===== src/rtl/hazard_scoreboard.sv =====
// hazard_scoreboard: shift-register scoreboard of in-flight register writers
// with per-entry Tnew countdowns. It produces the D-stage stall and the D/E
// forwarding selects, and it applies a mult/div busy interlock.
// Optional macro HAZ_PERF_CNT_EN adds two 32-bit stall-cause counters.
module hazard_scoreboard #(
  parameter int NSTAGE   = 3,
  parameter int RAW      = 5,
  parameter int TW       = 2,
  parameter int MULT_CYC = 5,
  parameter int DIV_CYC  = 10,
  parameter int SW       = $clog2(NSTAGE + 1)
) (
  input  logic           clk,
  input  logic           rst_n,
  input  logic [RAW-1:0] rs_d,
  input  logic [RAW-1:0] rt_d,
  input  logic           use_rs_d,
  input  logic           use_rt_d,
  input  logic [TW-1:0]  tuse_rs_d,
  input  logic [TW-1:0]  tuse_rt_d,
  input  logic           wr_d,
  input  logic [RAW-1:0] a3_d,
  input  logic [TW-1:0]  tnew_d,
  input  logic           md_use_d,
  input  logic           md_start_e,
  input  logic           md_div_e,
  output logic           stall,
  output logic [SW-1:0]  fwd_rs_d,
  output logic [SW-1:0]  fwd_rt_d,
  output logic [SW-1:0]  fwd_rs_e,
  output logic [SW-1:0]  fwd_rt_e,
  output logic           md_busy
`ifdef HAZ_PERF_CNT_EN
  ,
  output logic [31:0]    stall_raw_cnt,
  output logic [31:0]    stall_md_cnt
`endif
);

  localparam int MDMAX = (DIV_CYC > MULT_CYC) ? DIV_CYC : MULT_CYC;
  localparam int CW    = $clog2(MDMAX + 1);
  localparam int LW    = SW + TW + 1;  // {hit, select, tnew}

  logic [NSTAGE-1:0]          valid_r;
  logic [NSTAGE-1:0][RAW-1:0] a3_r;
  logic [NSTAGE-1:0][RAW-1:0] rs_r;
  logic [NSTAGE-1:0][RAW-1:0] rt_r;
  logic [NSTAGE-1:0][TW-1:0]  tnew_r;
  logic [CW-1:0]              md_cnt_r;

  logic [LW-1:0] d_rs_s, d_rt_s, e_rs_s, e_rt_s;
  logic          haz_rs_s, haz_rt_s, raw_haz_s, md_busy_s, stall_s;

  // Youngest (lowest-index) valid writer of x at or above entry lo.
  // Scanning oldest-first lets younger matches overwrite older ones.
  function automatic logic [LW-1:0] find_writer(
    input logic [RAW-1:0]             x,
    input logic [NSTAGE-1:0]          v,
    input logic [NSTAGE-1:0][RAW-1:0] a3,
    input logic [NSTAGE-1:0][TW-1:0]  tn,
    input int                         lo
  );
    logic          hit;
    logic [SW-1:0] sel;
    logic [TW-1:0] t;
    hit = 1'b0;
    sel = '0;
    t   = '0;
    for (int i = NSTAGE - 1; i >= 0; i--) begin
      if (i >= lo && v[i] && a3[i] == x && x != '0) begin
        hit = 1'b1;
        sel = SW'(i + 1);
        t   = tn[i];
      end else begin
        hit = hit;
      end
    end
    return {hit, sel, t};
  endfunction

  // A match can forward only once its result is on a bus (tnew reached 0).
  function automatic logic [SW-1:0] pick_fwd(input logic [LW-1:0] r, input logic en);
    if (en && r[LW-1] && r[TW-1:0] == '0) begin
      return r[LW-2:TW];
    end else begin
      return '0;
    end
  endfunction

  // The operand is late when the writer needs longer than the reader can wait.
  function automatic logic is_late(input logic [LW-1:0] r, input logic en,
                                   input logic [TW-1:0] tuse);
    return en && r[LW-1] && (r[TW-1:0] > tuse);
  endfunction

  // Operand lookups: D operands over all entries, E operands over entries 1..
  always_comb begin
    d_rs_s = find_writer(rs_d, valid_r, a3_r, tnew_r, 0);
    d_rt_s = find_writer(rt_d, valid_r, a3_r, tnew_r, 0);
    e_rs_s = find_writer(rs_r[0], valid_r, a3_r, tnew_r, 1);
    e_rt_s = find_writer(rt_r[0], valid_r, a3_r, tnew_r, 1);
  end

  // Hazard, stall, busy and forward-select decode; reset forces quiet outputs.
  always_comb begin
    haz_rs_s  = is_late(d_rs_s, use_rs_d, tuse_rs_d);
    haz_rt_s  = is_late(d_rt_s, use_rt_d, tuse_rt_d);
    raw_haz_s = rst_n && (haz_rs_s || haz_rt_s);
    md_busy_s = rst_n && (md_start_e || md_cnt_r != '0);
    stall_s   = raw_haz_s || (md_use_d && md_busy_s);
    stall     = stall_s;
    md_busy   = md_busy_s;
    fwd_rs_d  = pick_fwd(d_rs_s, use_rs_d);
    fwd_rt_d  = pick_fwd(d_rt_s, use_rt_d);
    fwd_rs_e  = pick_fwd(e_rs_s, 1'b1);
    fwd_rt_e  = pick_fwd(e_rt_s, 1'b1);
  end

  // Scoreboard shift: D enters entry 0 (bubble on stall), older entries age.
  always_ff @(posedge clk or negedge rst_n) begin
    if (!rst_n) begin
      valid_r <= '0;
      a3_r    <= '0;
      rs_r    <= '0;
      rt_r    <= '0;
      tnew_r  <= '0;
    end else begin
      if (stall_s) begin
        valid_r[0] <= 1'b0;
        a3_r[0]    <= '0;
        tnew_r[0]  <= '0;
        rs_r[0]    <= '0;
        rt_r[0]    <= '0;
      end else begin
        valid_r[0] <= wr_d && (a3_d != '0);
        a3_r[0]    <= a3_d;
        tnew_r[0]  <= tnew_d;
        rs_r[0]    <= rs_d;
        rt_r[0]    <= rt_d;
      end
      for (int k = 0; k < NSTAGE - 1; k++) begin
        valid_r[k+1] <= valid_r[k];
        a3_r[k+1]    <= a3_r[k];
        rs_r[k+1]    <= rs_r[k];
        rt_r[k+1]    <= rt_r[k];
        tnew_r[k+1]  <= (tnew_r[k] != '0) ? tnew_r[k] - TW'(1) : '0;
      end
    end
  end

  // Mult/div occupancy counter; a new start always reloads.
  always_ff @(posedge clk or negedge rst_n) begin
    if (!rst_n) begin
      md_cnt_r <= '0;
    end else if (md_start_e) begin
      md_cnt_r <= md_div_e ? CW'(DIV_CYC) : CW'(MULT_CYC);
    end else if (md_cnt_r != '0) begin
      md_cnt_r <= md_cnt_r - CW'(1);
    end else begin
      md_cnt_r <= md_cnt_r;
    end
  end

`ifdef HAZ_PERF_CNT_EN
  // Stall-cause counters; a register hazard takes precedence so no cycle counts twice.
  always_ff @(posedge clk or negedge rst_n) begin
    if (!rst_n) begin
      stall_raw_cnt <= 32'd0;
      stall_md_cnt  <= 32'd0;
    end else if (raw_haz_s) begin
      stall_raw_cnt <= stall_raw_cnt + 32'd1;
    end else if (md_use_d && md_busy_s) begin
      stall_md_cnt  <= stall_md_cnt + 32'd1;
    end else begin
      stall_raw_cnt <= stall_raw_cnt;
      stall_md_cnt  <= stall_md_cnt;
    end
  end
`endif

endmodule


===== config.mk =====
export PLATFORM = asap7
export DESIGN_NAME = hazard_scoreboard
export DESIGN_NICKNAME = d
export VERILOG_FILES = /design/src/rtl/hazard_scoreboard.sv
export SDC_FILE = /design/constraint.sdc
export NUM_CORES = 1
export LEC_CHECK = 0
export BUFFER_PORTS_ARGS = -buffer_cell BUFx2_ASAP7_75t_R
export CAP_MARGIN = 20
export CORE_MARGIN = 1.2
export CORE_UTILIZATION = 58
export CORNER = TC
export CTS_CLUSTER_SIZE = 20
export DETAILED_ROUTE_END_ITERATION = 8
export GPL_TIMING_DRIVEN = 1
export HOLD_SLACK_MARGIN = 8.0
export PLACE_DENSITY = 0.79
export SLEW_MARGIN = 25
export SYNTH_ARGS = -nofsm -noshare
export SYNTH_HDL_FRONTEND = slang
export SYNTH_SLANG_ARGS = --single-unit

===== constraint.sdc =====
# times in ps, capacitances in fF
create_clock -name clk -period 570 [get_ports clk]
set_clock_uncertainty 15 [all_clocks]
set_input_delay 114 -clock clk [delete_from_list [all_inputs] [get_ports clk]]
set_output_delay 114 -clock clk [all_outputs]
set_load 1 [all_outputs]

# [Word level (Yosys, flattened, before mapping)]
# Index checks and enable logic that the tools add are counted.
# W data, S select, Z words.
[word_totals] n_memories=0 latch_bits=0 mem_bits_rw=0 register_bits=38 rom_bits=0 word_cells=117 inputBits=29
[op_classes] n_addsub=3 eq_ne=10 order_cmp=2 n_mux=44 n_reduce_logical=48 shifts=0 n_div=0 mul=0 bitwise_logic=0
[op_table] op="$mux W2" count=27
[op_table] op="$eq A5 B5 Y1" count=10
[op_table] op="$logic_and A1 B1 Y1" count=32
[op_table] op="$reduce_bool A5 Y1" count=5
[op_table] op="$mux W5" count=3
[op_table] op="$mux W4" count=3
[op_table] op="$mux W1" count=11
[op_table] op="$logic_not A2 Y1" count=4
[op_table] op="$reduce_bool A2 Y1" count=3
[op_table] op="$gt A2 B2 Y1" count=2
[op_table] op="$reduce_bool A4 Y1" count=1
[op_table] op="$sub A2 B1 Y2 const B" count=2
[op_table] op="$sub A4 B1 Y4 const B" count=1
[op_table] op="$logic_or A1 B1 Y1" count=3

# [Longest topological paths before layout]
# Gate-level depths: netlist of the first run.
[logic_depth] word_depth=12 mapped_depth=10

# [Worst setup path before layout of the first run]
# No wires, ideal clock.
[synth_timing] kind="input to output" startpoint="input port rs_d[0]" endpoint="output port stall" required_ps=441.0 n_path_buf=2 slack_ps=43.1 arrival_ps=397.9 path_stages=10 path_cell_list="BUFx6f > OR5x1 > OA211x2 > NAND2x2 > AO211x2 > AND4x1 > AOI22x1 > AO31x2 > BUFx12f > INVx2"
[synth_between] elab_chain_len=11 word_cells_on_any_way=22 cone_classes="order compare: 1; eq/ne: 3; mux: 6; reduce/logical: 12"
[synth_rtl] item="from (decl)" line_no="15" text="input logic [RAW-1:0] rs_d,"
[synth_rtl] item="$eq A5 B5 Y1" line_no="70" text="if (i >= lo && v[i] && a3[i] == x && x != '0) begin"
[synth_rtl] item="$logic_and A1 B1 Y1 (2 in series)" line_no="70"
[synth_rtl] item="$mux W2 or $mux W1 (tied branches) (3 in series)" line_no="70"
[synth_rtl] item="$gt A2 B2 Y1 or $logic_and A1 B1 Y1 (tied branches)" line_no="93" text="return en && r[LW-1] && (r[TW-1:0] > tuse);"
[synth_rtl] item="$logic_and A1 B1 Y1 *" line_no="93"
[synth_rtl] item="$logic_or A1 B1 Y1 *" line_no="108" text="raw_haz_s = rst_n && (haz_rs_s || haz_rt_s);"
[synth_rtl] item="$logic_and A1 B1 Y1 *" line_no="108"
[synth_rtl] item="$logic_or A1 B1 Y1 *" line_no="110" text="stall_s = raw_haz_s || (md_use_d && md_busy_s);"
[synth_rtl] item="to (decl)" line_no="27" text="output logic stall,"
# Mark *: on every way between the ends. The rest lies on a longest branch, timed or not.

# [Final worst setup path of the first run]
[layout_timing] startpoint="register a3_r[11] in the netlist's numbering" endpoint="output port stall"
[layout_between] elab_chain_len=11 word_cells_on_any_way=27 cone_classes="order compare: 2; eq/ne: 2; mux: 12; reduce/logical: 11"
[layout_rtl] item="from (decl)" line_no="45" text="logic [NSTAGE-1:0][RAW-1:0] a3_r;"
[layout_rtl] item="from (signal, indexed assignment)" line_no="143" text="a3_r[k+1] <= a3_r[k];"
[layout_rtl] item="$eq A5 B5 Y1" line_no="70"
[layout_rtl] item="$logic_and A1 B1 Y1 (2 in series)" line_no="70"
[layout_rtl] item="$mux W2 or $mux W1 (tied branches) (3 in series)" line_no="70"
[layout_rtl] item="$gt A2 B2 Y1 or $logic_and A1 B1 Y1 (tied branches)" line_no="93"
[layout_rtl] item="$logic_and A1 B1 Y1" line_no="93"
[layout_rtl] item="$logic_or A1 B1 Y1 *" line_no="108"
[layout_rtl] item="$logic_and A1 B1 Y1 *" line_no="108"
[layout_rtl] item="$logic_or A1 B1 Y1 *" line_no="110"
# Marked as above.

==> impl_results.html, run 1 <==
<table>
<tr><th>Metric</th><th>Value</th></tr>
<tr><th colspan="2">Run status</th></tr>
<tr><td>Run status</td><td>finished clean</td></tr>
<tr><th colspan="2">Detailed routing</th></tr>
<tr><td>Detail-routed net length per standard cell</td><td>1.76 um</td></tr>
<tr><td>Highest metal layer used by the detailed router</td><td>M5</td></tr>
<tr><td>Detailed-router iteration count before antenna repair</td><td>2</td></tr>
<tr><td>M3 Wirelength</td><td>346 um</td></tr>
<tr><td>Final ANT Viol Nets</td><td>0</td></tr>
<tr><td>Total wire length</td><td>674 um</td></tr>
<tr><td>Number of vias after detailed routing</td><td>2416</td></tr>
<tr><td>Final routed DRC violation total</td><td>0</td></tr>
<tr><td>Via density per instance</td><td>6.29</td></tr>
<tr><td>M2 Wirelength</td><td>233 um</td></tr>
<tr><td>Iteration-0 DRC count of the detailed router</td><td>36</td></tr>
<tr><td>Wire length on M4</td><td>66 um</td></tr>
<tr><th colspan="2">Final layout</th></tr>
<tr><td>Most frequent standard cell in the layout excluding fill and tap cells</td><td>BUFx2_ASAP7_75t_R</td></tr>
<tr><td>Synthesis-to-finish area growth</td><td>17.1%</td></tr>
<tr><td>Final layout net count</td><td>354</td></tr>
<tr><td>Layout cell share with drive strength beyond 1</td><td>42.6%</td></tr>
<tr><td>Highest-count cells in the layout ignoring fill and taps</td><td>43 x BUFx2_ASAP7_75t_R, 38 x DFFASRHQNx1_ASAP7_75t_R, 38 x TIEHIx1_ASAP7_75t_R, 32 x INVx1_ASAP7_75t_R, 22 x XOR2x2_ASAP7_75t_R</td></tr>
<tr><td>Inserted Diodes</td><td>0</td></tr>
<tr><td>Fill cells</td><td>334</td></tr>
<tr><td>Non-filler cells, final</td><td>384</td></tr>
<tr><th colspan="2">Critical path</th></tr>
<tr><td>Worst flop-to-flop path endpoint</td><td>rt_r[1]</td></tr>
<tr><td>CP Capture Type</td><td>output port</td></tr>
<tr><td>Register-to-register setup slack</td><td>147 ps</td></tr>
<tr><td>RR Startpoint</td><td>a3_r[6]</td></tr>
<tr><td>Critical path startpoint</td><td>a3_r[11]</td></tr>
<tr><td>Worst reg2reg path depth</td><td>9</td></tr>
<tr><td>Top fanout value on the critical path</td><td>5</td></tr>
<tr><td>Category of the worst setup path launch point</td><td>register</td></tr>
<tr><td>Required time of the critical path</td><td>441 ps</td></tr>
<tr><td>Critical path class</td><td>reg2out</td></tr>
<tr><td>Critical path endpoint</td><td>stall</td></tr>
<tr><td>Arrival time worst endpoint</td><td>411 ps</td></tr>
<tr><th colspan="2">Power and ir drop</th></tr>
<tr><td>Static leakage</td><td>28.8 nW</td></tr>
<tr><td>Worst vdd rail ir drop</td><td>1.02 mV</td></tr>
<tr><td>Power per cell area</td><td>3680 nW/um^2</td></tr>
<tr><th colspan="2">Placed design</th></tr>
<tr><td>Half-perimeter wire length after placement</td><td>554 um</td></tr>
<tr><td>Final GP Congestion</td><td>0.546</td></tr>
<tr><td>Number of input and output port buffers inserted</td><td>38</td></tr>
<tr><td>Worst Setup Slack post-DPL</td><td>36.4 ps</td></tr>
<tr><td>Total instance count after detailed placement</td><td>376</td></tr>
<tr><th colspan="2">CTS</th></tr>
<tr><td>Clk buf depth</td><td>2</td></tr>
<tr><td>TritonCTS clock tree</td><td>done</td></tr>
<tr><td>Total setup buffers inserted after CTS</td><td>0</td></tr>
<tr><td>CTS buffer count</td><td>5</td></tr>
<tr><td>H-tree levels</td><td>2</td></tr>
<tr><td>PostCTS Resize Cnt</td><td>0</td></tr>
<tr><td>Number of buffers inserted by hold repair at cts</td><td>0</td></tr>
<tr><td>Buffer cell driving the clock tree root</td><td>BUFx2_ASAP7_75t_R</td></tr>
<tr><td>Clock latency on the worst-skew pair</td><td>55 ps</td></tr>
<tr><td>Sinks on the clock net</td><td>38</td></tr>
<tr><td>Clock edge transition at the registers on the reported setup and hold paths</td><td>40 ps</td></tr>
<tr><th colspan="2">Floorplanning</th></tr>
<tr><td>Die Width</td><td>10.4 um</td></tr>
<tr><td>Num rows</td><td>29</td></tr>
<tr><td>Total Die Area</td><td>108 sq um</td></tr>
<tr><td>Die Y</td><td>10.4 um</td></tr>
<tr><td>Top Ports</td><td>39</td></tr>
<tr><td>Initial Utilization</td><td>59.6%</td></tr>
<tr><td>Core area</td><td>62.2 sq um</td></tr>
<tr><th colspan="2">Run</th></tr>
<tr><td>Number of maximum-capacitance constraint violations</td><td>0</td></tr>
<tr><th colspan="2">Global routing</th></tr>
<tr><td>Maximum number of pins on one net before global-route repair</td><td>25</td></tr>
<tr><td>Wire length of the first global-routing pass</td><td>1.10 mm</td></tr>
<tr><td>Residual overflow from global routing</td><td>0</td></tr>
<tr><td>Via count of the first global-routing pass</td><td>2379</td></tr>
<tr><td>Global router's overall resource usage</td><td>7.89%</td></tr>
<tr><th colspan="2">Synthesis</th></tr>
<tr><td>Cell area after synthesis</td><td>37.0 sq um</td></tr>
<tr><td>Number of register bits inferred by synthesis</td><td>38</td></tr>
<tr><td>Syn avg cell area</td><td>0.152 sq um</td></tr>
<tr><td>Gate Count Post-Synth</td><td>244</td></tr>
<tr><td>Count of cell types in the netlist</td><td>33</td></tr>
<tr><td>Register area share after synthesis</td><td>38.9%</td></tr>
<tr><td>Count of synthesis-stage warnings from yosys</td><td>1</td></tr>
<tr><th colspan="2">Timing</th></tr>
<tr><td>RSZ-0062 raised after global routing</td><td>false</td></tr>
<tr><td>Peak Freq</td><td>1850 MHz</td></tr>
<tr><td>Worst slew pin tran</td><td>74.8 ps</td></tr>
<tr><td>Final WS setup</td><td>30.2 ps</td></tr>
<tr><td>Aggregate negative setup slack</td><td>0 ps</td></tr>
<tr><td>Hold slack final</td><td>36.8 ps</td></tr>
<tr><td>Final period utilization</td><td>94.7%</td></tr>
<tr><td>Final count of hold timing violations</td><td>0</td></tr>
<tr><td>Final number of setup-violating endpoints</td><td>0</td></tr>
<tr><td>Worst slew margin relative to its limit</td><td>76.6%</td></tr>
<tr><td>Post-layout min period</td><td>540 ps</td></tr>
<tr><td>Number of slew-limit violations in the final report</td><td>0</td></tr>
<tr><th colspan="2">Hold path</th></tr>
<tr><td>Worst min-delay path class</td><td>reg2reg</td></tr>
</table>
worst min path at each step:
| stage | from | endpoint | slack [ps] | cells after the start |
|---|---|---|---|---|
| 2_1_floorplan | valid_r[0] | valid_r[1] | 37 | 1 |
| 3_3_place_gp | valid_r[0] | valid_r[1] | 38 | 1 |
| 3_5_place_dp | valid_r[0] | valid_r[1] | 39 | 1 |
| 4_1_cts | valid_r[0] | valid_r[1] | 37 | 1 |
| 5_1_grt | valid_r[0] | valid_r[1] | 38 | 1 |
| 6_report | valid_r[0] | valid_r[1] | 37 | 1 |
synth_stat cells:
library cell             count  share of area (%)
OR4x1_ASAP7_75t_R            4                1.1
INVx1_ASAP7_75t_R           32                3.8
AND2x2_ASAP7_75t_R          13                3.1
OAI21x1_ASAP7_75t_R          3               0.95
OR3x1_ASAP7_75t_R            1               0.24
BUFx6f_ASAP7_75t_R           2               0.79
DFFASRHQNx1_ASAP7_75t_R     38                 39
NOR2x1_ASAP7_75t_R           6                1.4
INVx2_ASAP7_75t_R            1               0.16
AOI22x1_ASAP7_75t_R          2               0.79
AND2x4_ASAP7_75t_R           9                3.5
BUFx12f_ASAP7_75t_R          1               0.71
AO21x1_ASAP7_75t_R           4               0.95
XNOR2x2_ASAP7_75t_R         18                7.8
NAND2x1_ASAP7_75t_R         13                3.1
AOI211x1_ASAP7_75t_R         2               0.95
AND4x1_ASAP7_75t_R           9                2.5
OA22x2_ASAP7_75t_R           4                1.6
OR5x1_ASAP7_75t_R            3               0.95
OA211x2_ASAP7_75t_R          4                1.3
XOR2x2_ASAP7_75t_R          22                9.5
AND5x1_ASAP7_75t_R           8                2.5
OR2x2_ASAP7_75t_R            5                1.2
AO22x1_ASAP7_75t_R           2               0.71
TIEHIx1_ASAP7_75t_R          1               0.12
NAND2x2_ASAP7_75t_R          1               0.39
AND3x1_ASAP7_75t_R          15                3.5
AO211x2_ASAP7_75t_R          3                1.9
OA21x2_ASAP7_75t_R           9                2.5
NAND3x1_ASAP7_75t_R          1               0.43
AOI21x1_ASAP7_75t_R          6                1.9
AO31x2_ASAP7_75t_R           1               0.63
BUFx2_ASAP7_75t_R            1               0.20
kinds of logic (layout without fill, tap and decap cells):
kind of cell              Yosys count  in the layout  share of synthesized area, %
and+or+nand+nor                    88             88                          23.9
AOI/OAI and AO/OA                  40             40                          14.1
buffers and inverters              37             82                          5.63
xor gates and xnor gates           40             40                          17.3
DFF                                38             38                          38.9
other                               1             38                         0.118
registers in the layout, summed over array words and instances, names as in the netlist:
| name | count |
|---|---|
| rs_r | 5 |
| rt_r | 5 |
| md_cnt_r | 4 |
| tnew_r | 6 |
| a3_r | 15 |
| valid_r | 3 |
cell type report:
class / count / area, sq um / share of cell area, %
Multi-Input combinational cell: 168 / 20.5 / 47.3
Sequential cell: 38 / 14.4 / 33.2
Timing Repair Buffer: 41 / 3.03 / 7.00
Tap cell: 58 / 1.69 / 3.90
Tie cell: 38 / 1.66 / 3.83
Inverter: 33 / 1.46 / 3.36
Clock buffer: 5 / 0.365 / 0.841
Clock inverter: 3 / 0.248 / 0.572
critical path, stage by stage, from the launching register on:
cell and delay (ps):
DFFASRHQNx1_ASAP7_75t_R 93, XOR2x2_ASAP7_75t_R 46, AND4x1_ASAP7_75t_R 41, AND3x1_ASAP7_75t_R 29, AOI211x1_ASAP7_75t_R 25, OR4x1_ASAP7_75t_R 43, AO211x2_ASAP7_75t_R 27, AO31x2_ASAP7_75t_R 23
INVx2_ASAP7_75t_R 8, BUFx2_ASAP7_75t_R 17
power breakdown:
part | internal (mW) | total (mW) | switching (mW) | leakage, nW
Clock | 0.0116 | 0.0400 | 0.0285 | 0.622
Combinational | 0.0269 | 0.0465 | 0.0196 | 21.7
Sequential | 0.0649 | 0.0729 | 0.00803 | 6.47
Total | 0.103 | 0.159 | 0.0561 | 28.8
stage by stage:
stage | power [mW] | util, % | instance area [sq um]
floorplan | 0.111 | - | 38.6
global placement | 0.121 | 68.8 | 42.7
detailed placement | 0.121 | 68.8 | 42.7
CTS | 0.159 | 69.7 | 43.3
global route | 0.165 | 69.7 | 43.3
finish | 0.159 | 69.7 | 43.3
metal layers:
metal	up-vias	track usage (%)
M1	951	-
M6	0	0
M5	0	2.73
M4	27	2.48
M3	140	16.6
M7	-	0
M2	1298	16.4
Power figures use the tool's default switching activity.
==> run 2: changes to the inputs <==
--- a/config.mk
+++ b/config.mk
@@ -7,7 +7,6 @@
 export LEC_CHECK = 0
 export BUFFER_PORTS_ARGS = -buffer_cell BUFx2_ASAP7_75t_R
 export CAP_MARGIN = 20
-export CORE_MARGIN = 1.2
 export CORE_UTILIZATION = 58
 export CORNER = TC
 export CTS_CLUSTER_SIZE = 20
==> constraint.sdc (replaced) <==
# times in ps, capacitances in fF
create_clock -name clk -period 552 [get_ports clk]
set_clock_uncertainty 15 [all_clocks]
set_input_delay 110.4 -clock clk [delete_from_list [all_inputs] [get_ports clk]]
set_output_delay 110.4 -clock clk [all_outputs]
set_load 1 [all_outputs]
==> impl_results.html, run 2 (synthesized netlist as in run 1, its figures left out) <==
<table>
<tr><th>Metric</th><th>Value</th></tr>
<tr><th colspan="2">Global routing</th></tr>
<tr><td>Wire length of the first global-routing pass</td><td>1.08 mm (-1.5%)</td></tr>
<tr><td>Global router's overall resource usage</td><td>8.66% (+0.77 points)</td></tr>
<tr><td>Maximum number of pins on one net before global-route repair</td><td>28 (+12%)</td></tr>
<tr><td>Via count of the first global-routing pass</td><td>2326 (-2.2%)</td></tr>
<tr><td>Residual overflow from global routing</td><td>0 (unchanged)</td></tr>
<tr><th colspan="2">Detailed routing</th></tr>
<tr><td>Final ANT Viol Nets</td><td>0 (unchanged)</td></tr>
<tr><td>Via density per instance</td><td>6.48 (+2.9%)</td></tr>
<tr><td>M3 Wirelength</td><td>349 um (+0.87%)</td></tr>
<tr><td>M2 Wirelength</td><td>232 um (-0.43%)</td></tr>
<tr><td>Detail-routed net length per standard cell</td><td>1.73 um (-1.2%)</td></tr>
<tr><td>Final routed DRC violation total</td><td>0 (unchanged)</td></tr>
<tr><td>Highest metal layer used by the detailed router</td><td>M5</td></tr>
<tr><td>Number of vias after detailed routing</td><td>2487 (+2.9%)</td></tr>
<tr><td>Detailed-router iteration count before antenna repair</td><td>2 (unchanged)</td></tr>
<tr><td>Wire length on M4</td><td>63 um (-4.5%)</td></tr>
<tr><td>Iteration-0 DRC count of the detailed router</td><td>52 (+44%)</td></tr>
<tr><td>Total wire length</td><td>666 um (-1.2%)</td></tr>
<tr><th colspan="2">Floorplanning</th></tr>
<tr><td>Die Width</td><td>9.99 um (-3.9%)</td></tr>
<tr><td>Die Y</td><td>9.99 um (-3.9%)</td></tr>
<tr><td>Initial Utilization</td><td>59.6% (unchanged)</td></tr>
<tr><td>Num rows</td><td>29 (unchanged)</td></tr>
<tr><td>Core area</td><td>62.2 sq um (unchanged)</td></tr>
<tr><td>Total Die Area</td><td>99.8 sq um (-7.6%)</td></tr>
<tr><td>Top Ports</td><td>39 (unchanged)</td></tr>
<tr><th colspan="2">CTS</th></tr>
<tr><td>Clock edge transition at the registers on the reported setup and hold paths</td><td>34 ps (-5 ps)</td></tr>
<tr><td>Clock latency on the worst-skew pair</td><td>53 ps (-3 ps)</td></tr>
<tr><td>PostCTS Resize Cnt</td><td>0 (unchanged)</td></tr>
<tr><td>CTS buffer count</td><td>5 (unchanged)</td></tr>
<tr><td>H-tree levels</td><td>2 (unchanged)</td></tr>
<tr><td>Sinks on the clock net</td><td>38 (unchanged)</td></tr>
<tr><td>Buffer cell driving the clock tree root</td><td>BUFx2_ASAP7_75t_R</td></tr>
<tr><td>Clk buf depth</td><td>2 (unchanged)</td></tr>
<tr><td>Number of buffers inserted by hold repair at cts</td><td>0 (unchanged)</td></tr>
<tr><td>Total setup buffers inserted after CTS</td><td>0 (unchanged)</td></tr>
<tr><td>TritonCTS clock tree</td><td>done</td></tr>
<tr><th colspan="2">Timing</th></tr>
<tr><td>Hold slack final</td><td>37.4 ps (+0.529 ps)</td></tr>
<tr><td>Number of slew-limit violations in the final report</td><td>0 (unchanged)</td></tr>
<tr><td>Aggregate negative setup slack</td><td>0 ps (unchanged)</td></tr>
<tr><td>Final number of setup-violating endpoints</td><td>0 (unchanged)</td></tr>
<tr><td>Worst slew margin relative to its limit</td><td>73.8% (-2.8 points)</td></tr>
<tr><td>Post-layout min period</td><td>531 ps</td></tr>
<tr><td>Peak Freq</td><td>1880 MHz</td></tr>
<tr><td>Final WS setup</td><td>21.2 ps (-9.06 ps)</td></tr>
<tr><td>Worst slew pin tran</td><td>83.8 ps (+9.02 ps)</td></tr>
<tr><td>Final period utilization</td><td>96.2%</td></tr>
<tr><td>RSZ-0062 raised after global routing</td><td>false</td></tr>
<tr><td>Final count of hold timing violations</td><td>0 (unchanged)</td></tr>
<tr><th colspan="2">Run status</th></tr>
<tr><td>Run status</td><td>finished clean</td></tr>
<tr><th colspan="2">Hold path</th></tr>
<tr><td>Worst hold path cell count</td><td>1 (unchanged)</td></tr>
<tr><td>Min-Delay Startpoint</td><td>valid_r[0]</td></tr>
<tr><td>Worst hold path endpoint</td><td>valid_r[1]</td></tr>
<tr><td>Worst min-delay path class</td><td>reg2reg</td></tr>
<tr><th colspan="2">Final layout</th></tr>
<tr><td>Synthesis-to-finish area growth</td><td>17.6%</td></tr>
<tr><td>Fill cells</td><td>321 (-3.9%)</td></tr>
<tr><td>Highest-count cells in the layout ignoring fill and taps</td><td>44 x BUFx2_ASAP7_75t_R, 38 x DFFASRHQNx1_ASAP7_75t_R, 38 x TIEHIx1_ASAP7_75t_R, 32 x INVx1_ASAP7_75t_R, 22 x XOR2x2_ASAP7_75t_R</td></tr>
<tr><td>Registers with the most flip-flops</td><td>a3_r: 15 flops, tnew_r: 6 flops</td></tr>
<tr><td>Non-filler cells, final</td><td>384 (unchanged)</td></tr>
<tr><td>Layout Cell Area excl Fill</td><td>43.6 sq um (+0.47%)</td></tr>
<tr><td>Final standard cell utilization of the core</td><td>70.1% (+0.33 points)</td></tr>
<tr><td>Final layout net count</td><td>354 (unchanged)</td></tr>
<tr><td>Inserted Diodes</td><td>0 (unchanged)</td></tr>
<tr><td>Most frequent standard cell in the layout excluding fill and tap cells</td><td>BUFx2_ASAP7_75t_R</td></tr>
<tr><td>Largest register FFs</td><td>15 (unchanged)</td></tr>
<tr><td>Layout cell share with drive strength beyond 1</td><td>42.6% (unchanged)</td></tr>
<tr><td>Largest register by flop count</td><td>a3_r</td></tr>
<tr><th colspan="2">Critical path</th></tr>
<tr><td>CP Cell Sequence</td><td>XOR2x2, AND4x1, AND3x1, AOI211x1, OR4x1, AO211x2, AO31x2, INVx2, BUFx2</td></tr>
<tr><td>Register-to-register setup slack</td><td>135 ps (-12 ps)</td></tr>
<tr><td>RR Startpoint</td><td>a3_r[7]</td></tr>
<tr><td>Top fanout value on the critical path</td><td>5 (unchanged)</td></tr>
<tr><td>Worst reg2reg path depth</td><td>9 (unchanged)</td></tr>
<tr><td>Library cell contributing the largest single delay on the critical path</td><td>DFFASRHQNx1_ASAP7_75t_R</td></tr>
<tr><td>CP Capture Type</td><td>output port</td></tr>
<tr><td>CP Buf/Inv Count</td><td>2 (unchanged)</td></tr>
<tr><td>Required time of the critical path</td><td>427 ps (-14 ps)</td></tr>
<tr><td>Critical path class</td><td>reg2out</td></tr>
<tr><td>Cell family with most CP delay</td><td>simple AND/OR/NAND/NOR gates</td></tr>
<tr><td>Arrival time worst endpoint</td><td>405 ps (-5 ps)</td></tr>
<tr><td>Worst flop-to-flop path endpoint</td><td>valid_r[0]</td></tr>
<tr><td>Delay of the slowest cell on the worst path</td><td>91 ps (-2 ps)</td></tr>
<tr><td>Category of the worst setup path launch point</td><td>register</td></tr>
<tr><th colspan="2">Placed design</th></tr>
<tr><td>Final GP Congestion</td><td>0.563 (+3.1%)</td></tr>
<tr><td>Total instance count after detailed placement</td><td>376 (unchanged)</td></tr>
<tr><td>Placed standard-cell area</td><td>42.7 sq um (unchanged)</td></tr>
<tr><td>Number of input and output port buffers inserted</td><td>38 (unchanged)</td></tr>
<tr><td>Worst Setup Slack post-DPL</td><td>24.4 ps (-12.0 ps)</td></tr>
<tr><td>Half-perimeter wire length after placement</td><td>545 um (-1.5%)</td></tr>
<tr><th colspan="2">Power and ir drop</th></tr>
<tr><td>Final total power</td><td>0.174 mW (+9.1%)</td></tr>
<tr><td>Worst vdd rail ir drop</td><td>1.21 mV (+19%)</td></tr>
<tr><td>Power per cell area</td><td>3990 nW/um^2 (+8.5%)</td></tr>
<tr><td>Static leakage</td><td>29.1 nW (+1.2%)</td></tr>
<tr><th colspan="2">Run</th></tr>
<tr><td>Number of maximum-capacitance constraint violations</td><td>0 (unchanged)</td></tr>
</table>
[run 2: cell count changes in the layout (fill, tap and decap cells not counted)]
cell	delta
BUFx10_ASAP7_75t_R	+1
BUFx8_ASAP7_75t_R	+1
BUFx2_ASAP7_75t_R	+1
INVx5_ASAP7_75t_R	-1
INVx3_ASAP7_75t_R	-2
[run 2: final cells by class]
class / instances / area, sq um / share of cell area, %
clock buffer: 8 / 0.816 / 1.87
sequential: 38 / 14.4 / 33.1
inverter: 33 / 1.46 / 3.35
tie: 38 / 1.66 / 3.82
multi-input combinational: 168 / 20.5 / 47.0
timing repair buffer: 41 / 3.03 / 6.96
tap: 58 / 1.69 / 3.88
[run 2: layer usage]
metal,vias to the layer above,GRT usage (%)
M7,-,0
M6,0,0
M5,0,2.27
M4,24,2.83
M3,141,18.7
M2,1371,18.2
M1,951,-
[run 2: how the worst max path moves through the flow]
stage	slack (ps)	startpoint	to	depth (start not counted)
after global routing	10	a3_r[11]	stall	9
after CTS	19	a3_r[11]	stall	9
final	21	a3_r[11]	stall	9
after global placement	28	rs_d[0]	stall	10
after floorplan	32	rs_d[0]	stall	10
after detailed placement	24	rs_d[0]	stall	10
[run 2: power breakdown]
| group | switching, mW | internal (mW) | total (mW) |
|---|---|---|---|
| logic | 0.0203 | 0.0277 | 0.0480 |
| clock network | 0.0258 | 0.0246 | 0.0504 |
| registers | 0.00829 | 0.0671 | 0.0754 |
| total | 0.0544 | 0.119 | 0.174 |
